--- src/rtl/i2c_target_byte.sv ---
// Byte-level I2C target engine: address match, write-byte assembly and
// read-byte serialisation into the bit queue of the downstream bit-level MAC.
//
// Handshakes: every strobe output (i2c_tx_bit_valid_o, rx_valid_o, tx_ready_o,
// tx_underrun_o) is registered and lasts exactly one clk, one clk after the
// i2c_rx_bit_valid_i cycle that caused it; tx_data_i is taken only in a cycle
// where tx_ready_o is then pulsed, there is no backpressure on rx_data_o.
module i2c_target_byte #(
  parameter logic [6:0] TARGET_ADDR = 7'h42
) (
  input  logic       clk,
  input  logic       rst,
  input  logic       i2c_rx_bit_data_i,
  input  logic       i2c_rx_bit_valid_i,
  input  logic       i2c_bus_start_i,
  input  logic       i2c_bus_stop_i,
  output logic       i2c_tx_bit_data_o,
  output logic       i2c_tx_bit_valid_o,
  output logic [7:0] rx_data_o,
  output logic       rx_valid_o,
  input  logic [7:0] tx_data_i,
  input  logic       tx_valid_i,
  output logic       tx_ready_o,
  output logic       tx_underrun_o,
  output logic       addressed_o,
  output logic       rw_o,
  output logic [2:0] debug_state,
  output logic [3:0] debug_cnt
);

  typedef enum logic [2:0] {
    IDLE   = 3'd0,
    ADDR   = 3'd1,
    WDATA  = 3'd2,
    RDATA  = 3'd3,
    IGNORE = 3'd4
  } state_t;

  state_t     state;
  logic [3:0] cnt;
  logic [6:0] shreg;
  logic [7:0] tx_byte;
  logic       tx_filler;

  logic [7:0] byte_in;
  logic [7:0] fetch_byte;
  logic [2:0] rd_idx;
  logic [3:0] cnt_next;

  always_comb begin
    byte_in    = {shreg, i2c_rx_bit_data_i};
    fetch_byte = tx_valid_i ? tx_data_i : 8'hFF;
    rd_idx     = 3'd6 - cnt[2:0];
    cnt_next   = (cnt == 4'd8) ? 4'd0 : cnt + 4'd1;
  end

  assign debug_state = state;
  assign debug_cnt   = cnt;

  always_ff @(posedge clk or posedge rst) begin
    if (rst) begin
      state              <= IDLE;
      cnt                <= 4'd0;
      shreg              <= 7'd0;
      tx_byte            <= 8'd0;
      tx_filler          <= 1'b0;
      i2c_tx_bit_data_o  <= 1'b0;
      i2c_tx_bit_valid_o <= 1'b0;
      rx_data_o          <= 8'd0;
      rx_valid_o         <= 1'b0;
      tx_ready_o         <= 1'b0;
      tx_underrun_o      <= 1'b0;
      addressed_o        <= 1'b0;
      rw_o               <= 1'b0;
    end else begin
      i2c_tx_bit_valid_o <= 1'b0;
      rx_valid_o         <= 1'b0;
      tx_ready_o         <= 1'b0;
      tx_underrun_o      <= 1'b0;
      if (i2c_bus_start_i) begin
        state       <= ADDR;
        cnt         <= 4'd0;
        addressed_o <= 1'b0;
      end else if (i2c_bus_stop_i) begin
        state       <= IDLE;
        cnt         <= 4'd0;
        addressed_o <= 1'b0;
      end else if (i2c_rx_bit_valid_i && state != IDLE) begin
        cnt <= cnt_next;
        case (state)
          ADDR: begin
            if (cnt != 4'd8) shreg <= byte_in[6:0];
            if (cnt == 4'd7) begin
              if (shreg == TARGET_ADDR) begin
                i2c_tx_bit_data_o  <= 1'b0;
                i2c_tx_bit_valid_o <= 1'b1;
                addressed_o        <= 1'b1;
                rw_o               <= i2c_rx_bit_data_i;
              end else begin
                state <= IGNORE;
              end
            end else if (cnt == 4'd8) begin
              if (!rw_o) begin
                state <= WDATA;
              end else begin
                // First read byte: its MSB must be queued during the address ACK slot.
                tx_byte            <= fetch_byte;
                tx_filler          <= !tx_valid_i;
                tx_ready_o         <= tx_valid_i;
                tx_underrun_o      <= !tx_valid_i;
                i2c_tx_bit_data_o  <= fetch_byte[7];
                i2c_tx_bit_valid_o <= tx_valid_i;
                state              <= RDATA;
              end
            end
          end
          WDATA: begin
            if (cnt != 4'd8) shreg <= byte_in[6:0];
            if (cnt == 4'd7) begin
              rx_data_o          <= byte_in;
              rx_valid_o         <= 1'b1;
              i2c_tx_bit_data_o  <= 1'b0;
              i2c_tx_bit_valid_o <= 1'b1;
            end
          end
          RDATA: begin
            // Filler 0xFF bytes are never queued; the MAC releases SDA to 1 anyway.
            if (cnt <= 4'd6) begin
              i2c_tx_bit_data_o  <= tx_byte[rd_idx];
              i2c_tx_bit_valid_o <= !tx_filler;
            end else if (cnt == 4'd8) begin
              if (!i2c_rx_bit_data_i) begin
                tx_byte            <= fetch_byte;
                tx_filler          <= !tx_valid_i;
                tx_ready_o         <= tx_valid_i;
                tx_underrun_o      <= !tx_valid_i;
                i2c_tx_bit_data_o  <= fetch_byte[7];
                i2c_tx_bit_valid_o <= tx_valid_i;
              end else begin
                state       <= IGNORE;
                addressed_o <= 1'b0;
              end
            end
          end
          default: ;
        endcase
      end
    end
  end

endmodule
--- config.mk ---
export PLATFORM = ihp-sg13g2
export DESIGN_NAME = i2c_target_byte
export DESIGN_NICKNAME = d
export VERILOG_FILES = /design/src/rtl/i2c_target_byte.sv
export SDC_FILE = /design/constraint.sdc
export NUM_CORES = 1
export LEC_CHECK = 0
export BUFFER_PORTS_ARGS = -buffer_cell sg13g2_buf_4
export CAP_MARGIN = 10
export CORE_MARGIN = 25
export CORE_UTILIZATION = 59
export DETAILED_ROUTE_END_ITERATION = 10
export GPL_ROUTABILITY_DRIVEN = 0
export MAX_ROUTING_LAYER = Metal4
export PLACE_DENSITY = 0.9
export SKIP_LAST_GASP = 1
export SLEW_MARGIN = 20
export SYNTH_ARGS = -nofsm -noshare
export SYNTH_HDL_FRONTEND = slang
export SYNTH_SLANG_ARGS = --single-unit
--- constraint.sdc ---
create_clock -name clk -period 2.4 [get_ports clk]
set_clock_uncertainty 0.1 [all_clocks]
set_input_delay 0.24 -clock clk [delete_from_list [all_inputs] [get_ports clk]]
set_output_delay 0.24 -clock clk [all_outputs]
set_load 0.01 [all_outputs]
==> results.yml, run 1 <==
outcome:
  status: "completed"
synth:
  yosysTopAreaCellShare_pct: 53.7
  synth_top_area_cell: "dfrbpq_1"
  synth_comb_area_leader: "simple AND/OR/NAND/NOR gates"
  synth_compound_area_share_pct: 8.93
  yosys_warnings: 1
  synth-seq-area-share_pct: 53.7
  synthTopCellsByCount: "dfrbpq_1, nor2_1, mux2_1, o21ai_1, a21oi_1"
  ys_ff_latch: 37
  synth-simple-area-share_pct: 22.1
  synth_ff_type: "dfrbpq_1"
  yosysMostFrequentCell: "dfrbpq_1"
  synthXorXnorAreaFrac_pct: 0.861
  synth_nets: 205
  syn_inst: 190
  synth_mux_area_share_pct: 9.68
  netlist_top_cells_area: "dfrbpq_1, mux2_1, nor2_1"
  yosys.cell_types.count: 27
  synth.avg_cell_area_um2: 17.8
  syn_area_um2: 3370
clock_network:
  cts_tree: "done"
  htreeDepth: 3
  cts_buffers: 9
  cts_sinks: 37
  post-cts-setup-buffers: 0
  clockBufferDepth: 2
  clk_latency_ns: 0.22
  path_clk_slew_ns: 0.04
  cts_resized: 0
  cts_root_buf: "buf_4"
  cts_hold_buf: 0
setup_path:
  cp_max_fo: 8
  endpoint_kind: "flip-flop"
  criticalPathCategory: "reg -> reg"
  arrival_ns: 1.56
  startpoint_type: "flip-flop"
  cp.required_ns: 2.40
cells_and_area:
  fillers: 235
  syn_to_final_growth_pct: 19.2
  design_area_um2: 4020
  multi_input_area_um2: 1400
  drive_above_1_share_pct: 21.1
  regArea_um2: 1810
  diodes: 0
  nets: 256
detailed_routing:
  drc: 0
  wl_metal2_um: 3500
  dr_wl_metal3_um: 2340
  wl_per_cell_um: 25.1
  viasPerCell: 6.21
  vias: 1504
  first_iter_violations: 117
  ant_nets: 0
  finalWirelength_um: 6070
  wl_metal4_um: 220
  firstDrtPassIters: 4
sta:
  setup_viol: 0
  rsz0062_at_grt: "no"
  relSlewSlack_pct: 84.6
  tightestPinTransition_ns: 0.387
  drv_fanout: 0
  finalHoldViolCount: 0
  period_share_pct: 64.9
  fin_crit_ns: 1.56
  setup_tns_ns: 0
  report.final.slew_viol_count: 0
  max_freq_mhz: 642
pwr:
  p_leak_nw: 112
  finalPower_mw: 1.30
  vdd_drop_max_mv: 3.58
  p_per_area_nw_per_um2: 323
floorplan:
  die_y_um: 126
  initial_core_util_pct: 62.7
  taps: 0
  num_rows: 19
  core_area_um2: 5380
  die_w_um: 126
  ios: 37
  dieArea_um2: 15800
global_route:
  gr-total-overflow: 0
  grt_pass1_vias: 1541
  grt_usage_pct: 7.75
  antenna_found_initial: 0
  grt_pass1_wl_um: 9840
  grt_max_degree: 9
placement:
  portBuffers: 36
  place_area_um2: 3870
  hpwlAfterDp_um: 4740
flow_run:
  drv_cap: 0
worst_hold_path:
  hold_class: "in -> reg"
==> power breakdown <==
| group | switching, mW | total (mW) | internal (mW) |
|---|---|---|---|
| Clock | 0.141 | 0.282 | 0.141 |
| Sequential | 0.0220 | 0.907 | 0.885 |
| Combinational | 0.0532 | 0.109 | 0.0558 |
==> routing by layer <==
| layer | part of all wire [%] | global-route usage (%) |
|---|---|---|
| Metal3 | 39 | 7.67 |
| Metal4 | 3.6 | 0 |
| Metal5 | 0 | - |
| Metal2 | 58 | 15.6 |
==> sequential cells by signal, indices dropped and copies added, names as in the netlist <==
signal and flops:
tx_ready_o 1, rw_o 1, i2c_tx_bit_valid_o 1, tx_underrun_o 1, debug_cnt 4, shreg 7
tx_filler 1, i2c_tx_bit_data_o 1, rx_valid_o 1, rx_data_o 8, tx_byte 7, addressed_o 1
debug_state 3
==> cells in the final DEF, fill, tap and decap left out, types with 6 or more instances in the layout <==
cell type / n
nand2_1: 8
dfrbpq_1: 37
buf_1: 11
o21ai_1: 15
buf_4: 45
nor2b_1: 12
nor3_1: 6
a21oi_1: 13
nand3_1: 11
mux2_1: 18
inv_1: 13
nor2_1: 22
==> metrics by stage <==
stage	setup slack [ns]	hold WS, ns	cells	utilization [%]
after floorplan	1.18	0.179	190	-
after global placement	0.852	0.178	230	72.0
after detailed placement	0.814	0.188	230	72.0
after CTS	0.853	0.0970	242	74.7
after global routing	0.706	0.0853	242	74.7
final	0.841	0.109	242	74.7
==> cells by family after synthesis <==
family | count (synthesis)
AND/OR/NAND/NOR | 84
flip-flops | 37
AO/OA/AOI/OAI | 32
multiplexers | 18
buffers and inverters | 17
XOR/XNOR | 2
==> worst max-delay path: stages, from the launching register on <==
cell	delay, ns
dfrbpq_1	0.26
nor2b_1	0.20
nand2_2	0.12
nor2_2	0.08
and4_1	0.21
buf_1	0.16
buf_1	0.18
nor2_1	0.07
a21oi_1	0.06
==> final timing paths <==
check                           slack, ns  depth (start not counted)                         end                     start
min in group asynchronous            0.26                          2      tx_byte[6]$_DFFE_PP0P_                       rst
worst min register to register       0.19                          2    rx_data_o[1]$_DFFE_PP0P_  rx_data_o[1]$_DFFE_PP0P_
worst max register to register       0.84                          8      tx_byte[3]$_DFFE_PP0P_  debug_cnt[3]$_DFFE_PP0P_
worst min-delay path                 0.11                          3  debug_state[0]$_DFFE_PP0P_           i2c_bus_start_i
max in group asynchronous            1.46                          4    rx_data_o[2]$_DFFE_PP0P_                       rst
worst max-delay path                 0.84                          8      tx_byte[3]$_DFFE_PP0P_  debug_cnt[3]$_DFFE_PP0P_
==> cell type report <==
cell class | count | share of cell area, %
sequential | 37 | 45.1
clock inverter | 3 | 0.406
inverter | 10 | 1.35
multi-input combinational | 136 | 34.9
timing repair buffer | 47 | 15.0
clock buffer | 9 | 3.25
(Power assumes the default switching activity.)
==> run 2, diff against run 1 <==
--- a/config.mk
+++ b/config.mk
@@ -5,14 +5,15 @@
 export SDC_FILE = /design/constraint.sdc
 export NUM_CORES = 1
 export LEC_CHECK = 0
+export ABC_AREA = 1
 export BUFFER_PORTS_ARGS = -buffer_cell sg13g2_buf_4
 export CAP_MARGIN = 10
 export CORE_MARGIN = 25
-export CORE_UTILIZATION = 59
+export CORE_UTILIZATION = 56
 export DETAILED_ROUTE_END_ITERATION = 10
 export GPL_ROUTABILITY_DRIVEN = 0
 export MAX_ROUTING_LAYER = Metal4
-export PLACE_DENSITY = 0.9
+export PLACE_DENSITY = 0.86
 export SKIP_LAST_GASP = 1
 export SLEW_MARGIN = 20
 export SYNTH_ARGS = -nofsm -noshare
==> constraint.sdc (replaced) <==
create_clock -name clk -period 1.6 [get_ports clk]
set_clock_uncertainty 0.1 [all_clocks]
set_input_delay 0.16 -clock clk [delete_from_list [all_inputs] [get_ports clk]]
set_output_delay 0.16 -clock clk [all_outputs]
set_load 0.01 [all_outputs]
==> run 2 against run 1 <==
Net effect:
- die area is 5.6% higher
- combinational power grew 77%
- largest cell class unchanged
- flip-flop and latch count did not move
- global-route usage decreased by 0.12 points
- critical path depth rose by 1
- critical endpoint is now tx_byte[2]$_DFFE_PP0P_
==> results.yml, run 2 <==
cells_and_area:
  drive_above_1_share_pct: 21.8
  nets: 307
  top_register: "rx_data_o"
  mostFrequentLayoutCell: "nand2_1"
  top_regs: "rx_data_o (8), shreg (7), tx_byte (7)"
  final_cell_mix: "nand2_1, buf_4, dfrbpq_1"
  multi_input_area_um2: 1430
  regArea_um2: 1810
  diodes: 0
  largest_reg_flops: 8
  syn_to_final_growth_pct: 19.5
  fillers: 281
pwr:
  p_per_area_nw_per_um2: 466
  vdd_drop_max_mv: 12.1
  p_leak_nw: 135
  finalPower_mw: 1.95
floorplan:
  die_y_um: 129
  taps: 0
  dieArea_um2: 16700
  num_rows: 20
  core_area_um2: 5910
  initial_core_util_pct: 59.2
  die_w_um: 129
  ios: 37
clock_network:
  clockBufferDepth: 2
  post-cts-setup-buffers: 0
  cts_tree: "done"
  htreeDepth: 3
  cts_hold_buf: 1
  cts_sinks: 37
  cts_buffers: 9
  clk_latency_ns: 0.22
  path_clk_slew_ns: 0.04
  cts_root_buf: "buf_4"
  cts_resized: 0
sta:
  finalHoldViolCount: 0
  fin_crit_ns: 1.39
  drv_fanout: 0
  setup_tns_ns: 0
  whs_ns: 0.0406
  tightestPinTransition_ns: 0.205
  setup_viol: 0
  max_freq_mhz: 718
  fin_ws_ns: 0.206
  report.final.slew_viol_count: 0
  relSlewSlack_pct: 91.8
  period_share_pct: 87.1
  rsz0062_at_grt: "no"
synth:
  synth_compound_area_share_pct: 9.69
  synth-simple-area-share_pct: 28.5
  syn_inst: 237
  synth-seq-area-share_pct: 51.8
  synthTopCellsByCount: "nand2_1, dfrbpq_1, o21ai_1, inv_1, nor2_1"
  synth.avg_cell_area_um2: 14.8
  netlist_top_cells_area: "dfrbpq_1, nand2_1, o21ai_1"
  synth_comb_area_leader: "simple AND/OR/NAND/NOR gates"
  yosys_warnings: 1
  synth_mux_area_share_pct: 2.59
  synth_nets: 252
  yosys.cell_types.count: 20
  yosysMostFrequentCell: "nand2_1"
  ys_ff_latch: 37
  synth_top_area_cell: "dfrbpq_1"
  synthXorXnorAreaFrac_pct: 0
  syn_area_um2: 3500
  yosysTopAreaCellShare_pct: 51.8
  synth_ff_type: "dfrbpq_1"
global_route:
  grt_max_degree: 9
  grt_pass1_vias: 1657
  gr-total-overflow: 0
  grt_usage_pct: 7.63
  antenna_found_initial: 0
  grt_pass1_wl_um: 9900
setup_path:
  cp_max_fo: 8
  rrSetupSlack_ns: 0.21
  endpoint_kind: "flip-flop"
  startpoint_type: "flip-flop"
  crit_chain: "nor2_2, nand2_1, nand2_1, nor2_2, nand2_2, inv_2, nand3b_1, buf_1, o21ai_1"
  startpoint: "debug_state[2]$_DFFE_PP0P_"
  r2r_end: "tx_byte[2]$_DFFE_PP0P_"
  arrival_ns: 1.39
  cp.required_ns: 1.59
  criticalPathCategory: "reg -> reg"
  cpMaxStageDelayCell: "dfrbpq_1"
  r2r_cells: 9
  r2r_start: "debug_state[2]$_DFFE_PP0P_"
  max_stage_delay_ns: 0.24
  crit_path_end: "tx_byte[2]$_DFFE_PP0P_"
detailed_routing:
  finalWirelength_um: 6180
  drc: 0
  first_iter_violations: 114
  wl_per_cell_um: 21.1
  vias: 1648
  ant_nets: 0
  viasPerCell: 5.62
  firstDrtPassIters: 4
worst_hold_path:
  hold_class: "in -> reg"
placement:
  portBuffers: 36
  place_ws_ns: 0.216
  hpwlAfterDp_um: 5010
outcome:
  status: "completed"
flow_run:
  drv_cap: 0
## run 2: per-layer routing
metal / routed length (um) / part of all wire, % / track usage, %
Metal4: 223 / 3.6 / 0
Metal2: 3220 / 52 / 14.0
Metal3: 2730 / 44 / 8.60
Metal5: 0 / 0 / -
## run 2: logic make-up (layout without fill, tap and decap cells)
logic type      count (synthesis)  after routing
buf+inv                        34             90
simple gates                  124            124
mux                             5              5
compound gates                 37             37
flops                          37             37
## run 2: cell type report
class / count / share of cell area, %
inverter: 29 / 3.99
timing repair buffer: 49 / 15.0
clock inverter: 3 / 0.390
sequential: 37 / 43.3
multi-input combinational: 166 / 34.2
clock buffer: 9 / 3.12
## run 2: power by group
group / total (mW) / switching, mW / internal [mW]
sequential: 1.35 / 0.0247 / 1.32
combinational: 0.193 / 0.109 / 0.0836
clock: 0.410 / 0.199 / 0.211
total: 1.95 / 0.333 / 1.62
## run 2: worst min path at each step
stage | cells past startpoint | slack (ns) | end | from
CTS | 3 | 0.03 | tx_byte[3]$_DFFE_PP0P_ | tx_data_i[3]
finish | 3 | 0.04 | tx_byte[3]$_DFFE_PP0P_ | tx_data_i[3]
global placement | 2 | 0.18 | tx_byte[2]$_DFFE_PP0P_ | tx_byte[2]$_DFFE_PP0P_
global route | 3 | 0.02 | tx_byte[6]$_DFFE_PP0P_ | tx_data_i[6]
floorplan | 1 | 0.12 | tx_underrun_o$_DFF_PP0_ | tx_valid_i
detailed placement | 2 | 0.18 | addressed_o$_DFFE_PP0P_ | addressed_o$_DFFE_PP0P_
## run 2: metrics by stage
step / instance area [um2] / util [%] / instances
floorplan: 3500 / - / 237
global placement: 4020 / 68.0 / 280
detailed placement: 4020 / 68.0 / 280
CTS: 4190 / 70.8 / 293
global route: 4190 / 70.8 / 293
finish: 4190 / 70.8 / 293
## run 2: worst max-delay path: cells and delay by family (launching register included)
kind / cells / cell delay [ns]
compound gates: 1 / 0.11
simple gates: 6 / 0.60
buf+inv: 2 / 0.21
flops: 1 / 0.24
==> run 3, diff against run 2 <==
--- a/config.mk
+++ b/config.mk
@@ -7,7 +7,8 @@
 export LEC_CHECK = 0
 export ABC_AREA = 1
 export BUFFER_PORTS_ARGS = -buffer_cell sg13g2_buf_4
-export CAP_MARGIN = 10
+export CAP_MARGIN = 20
+export CORE_ASPECT_RATIO = 1.2
 export CORE_MARGIN = 25
 export CORE_UTILIZATION = 56
 export DETAILED_ROUTE_END_ITERATION = 10
==> run 3 against run 2 <==
Net effect:
- register-to-register slack got worse by 0.04 ns
- flip-flop and latch count unchanged
- clock-buffer cell count unchanged
- combinational power about the same
- sequential power about the same
- global-route usage increased by 0.14 points
- critical endpoint is now rx_data_o[4]$_DFFE_PP0P_
- highest routed layer unchanged
==> results.yml, run 3 (synthesis gave the netlist of run 2 again) <==
sta:
  max_freq_mhz: 696
  rsz0062_at_grt: "no"
  report.final.slew_viol_count: 0
  tightestPinTransition_ns: 0.290
  fin_crit_ns: 1.44
  setup_viol: 0
  whs_ns: 0.0418
  finalHoldViolCount: 0
  relSlewSlack_pct: 88.4
  period_share_pct: 89.8
  setup_tns_ns: 0
  fin_ws_ns: 0.163
  drv_fanout: 0
cells_and_area:
  top_regs: "rx_data_o (8), shreg (7), tx_byte (7)"
  syn_to_final_growth_pct: 20.4
  fillers: 316
  mostFrequentLayoutCell: "nand2_1"
  largest_reg_flops: 8
  fin_cells: 296
  drive_above_1_share_pct: 22.0
  nets: 310
  top_register: "rx_data_o"
  final_cell_mix: "nand2_1, buf_4, dfrbpq_1"
  diodes: 0
flow_run:
  drv_cap: 0
clock_network:
  cts_sinks: 37
  htreeDepth: 3
  cts_root_buf: "buf_4"
  post-cts-setup-buffers: 0
  cts_tree: "done"
  clockBufferDepth: 2
  cts_buffers: 9
  clk_latency_ns: 0.22
  path_clk_slew_ns: 0.04
detailed_routing:
  wl_per_cell_um: 21.2
  dr_wl_metal3_um: 2720
  vias: 1668
  firstDrtPassIters: 4
  wl_metal2_um: 3460
  drc: 0
  wl_metal4_um: 86
  first_iter_violations: 96
  viasPerCell: 5.64
  finalWirelength_um: 6270
  ant_nets: 0
placement:
  place_ws_ns: 0.172
  dp.cells: 283
  portBuffers: 36
  hpwlAfterDp_um: 5120
setup_path:
  cp.required_ns: 1.60
  arrival_ns: 1.44
  r2r_end: "rx_data_o[4]$_DFFE_PP0P_"
  rrSetupSlack_ns: 0.16
  startpoint: "debug_cnt[0]$_DFFE_PP0P_"
  endpoint_kind: "flip-flop"
  startpoint_type: "flip-flop"
  r2r_start: "debug_cnt[0]$_DFFE_PP0P_"
  criticalPathCategory: "reg -> reg"
  r2r_cells: 6
  cp_max_fo: 7
pwr:
  vdd_drop_max_mv: 4.15
  finalPower_mw: 1.96
  p_per_area_nw_per_um2: 464
  p_leak_nw: 127
floorplan:
  taps: 0
  die_w_um: 122
  ios: 37
  die_y_um: 137
  dieArea_um2: 16700
  num_rows: 22
  core_area_um2: 5950
  initial_core_util_pct: 58.9
worst_hold_path:
  holdPathStages: 3
  holdCritStartpoint: "tx_data_i[1]"
  hold_class: "in -> reg"
  hold_path_end: "tx_byte[1]$_DFFE_PP0P_"
global_route:
  antenna_found_initial: 0
  grt_pass1_wl_um: 10100
  grt_pass1_vias: 1696
  grt_max_degree: 9
  grt_usage_pct: 7.77
  gr-total-overflow: 0
outcome:
  status: "completed"
-- run 3: area by class of cell --
class                   count  area (um2)  share of cell area, %
clock buffers               9         131                   3.10
clock inverters             3        16.3                  0.387
inverters                  29         167                   3.96
multi-input cells         166        1430                   34.0
flip-flops and latches     37        1810                   43.0
repair buffers             52         657                   15.6
-- run 3: worst max-delay path by stage --
| stage | end | slack, ns | depth (start not counted) |
|---|---|---|---|
| after global routing | rx_data_o[4]$_DFFE_PP0P_ | 0.01 | 6 |
| after global placement | shreg[1]$_DFFE_PP0P_ | 0.17 | 8 |
| final | rx_data_o[4]$_DFFE_PP0P_ | 0.16 | 6 |
| after floorplan | rx_data_o[0]$_DFFE_PP0P_ | 0.42 | 6 |
| after CTS | shreg[1]$_DFFE_PP0P_ | 0.15 | 8 |
| after detailed placement | shreg[1]$_DFFE_PP0P_ | 0.17 | 8 |
-- run 3: where the power goes --
part           total, mW  switching [mW]  internal [mW]
clock network      0.414           0.203          0.211
logic              0.196           0.112         0.0845
registers           1.35          0.0255           1.32
-- run 3: worst max-delay path, cell delays in order (launching register included) --
cell	delay [ns]
dfrbpq_1	0.25
nand3_1	0.19
nor2_2	0.20
nand3_1	0.31
buf_1	0.15
nand2_1	0.06
o21ai_1	0.05
-- run 3: stage by stage --
step | instance area [um2] | utilization [%]
after floorplan | 3500 | -
after global placement | 4050 | 68.1
after detailed placement | 4050 | 68.1
after CTS | 4210 | 70.8
after global routing | 4220 | 70.9
final | 4220 | 70.9
-- run 3: layer usage --
metal / vias up / global-route usage (%) / share of wire (%)
Metal1: 904 / - / -
Metal3: 22 / 8.91 / 43
Metal4: 0 / 0 / 1.4
Metal5: - / - / 0
Metal2: 742 / 14.0 / 55
-- run 3: repair_timing --
action | in CTS | in global routing
hold buffers | 1 | 0
setup endpoints to repair | 0 | 3
endpoints found under the hold margin | 1 | 0
gates resized for setup | 0 | 1
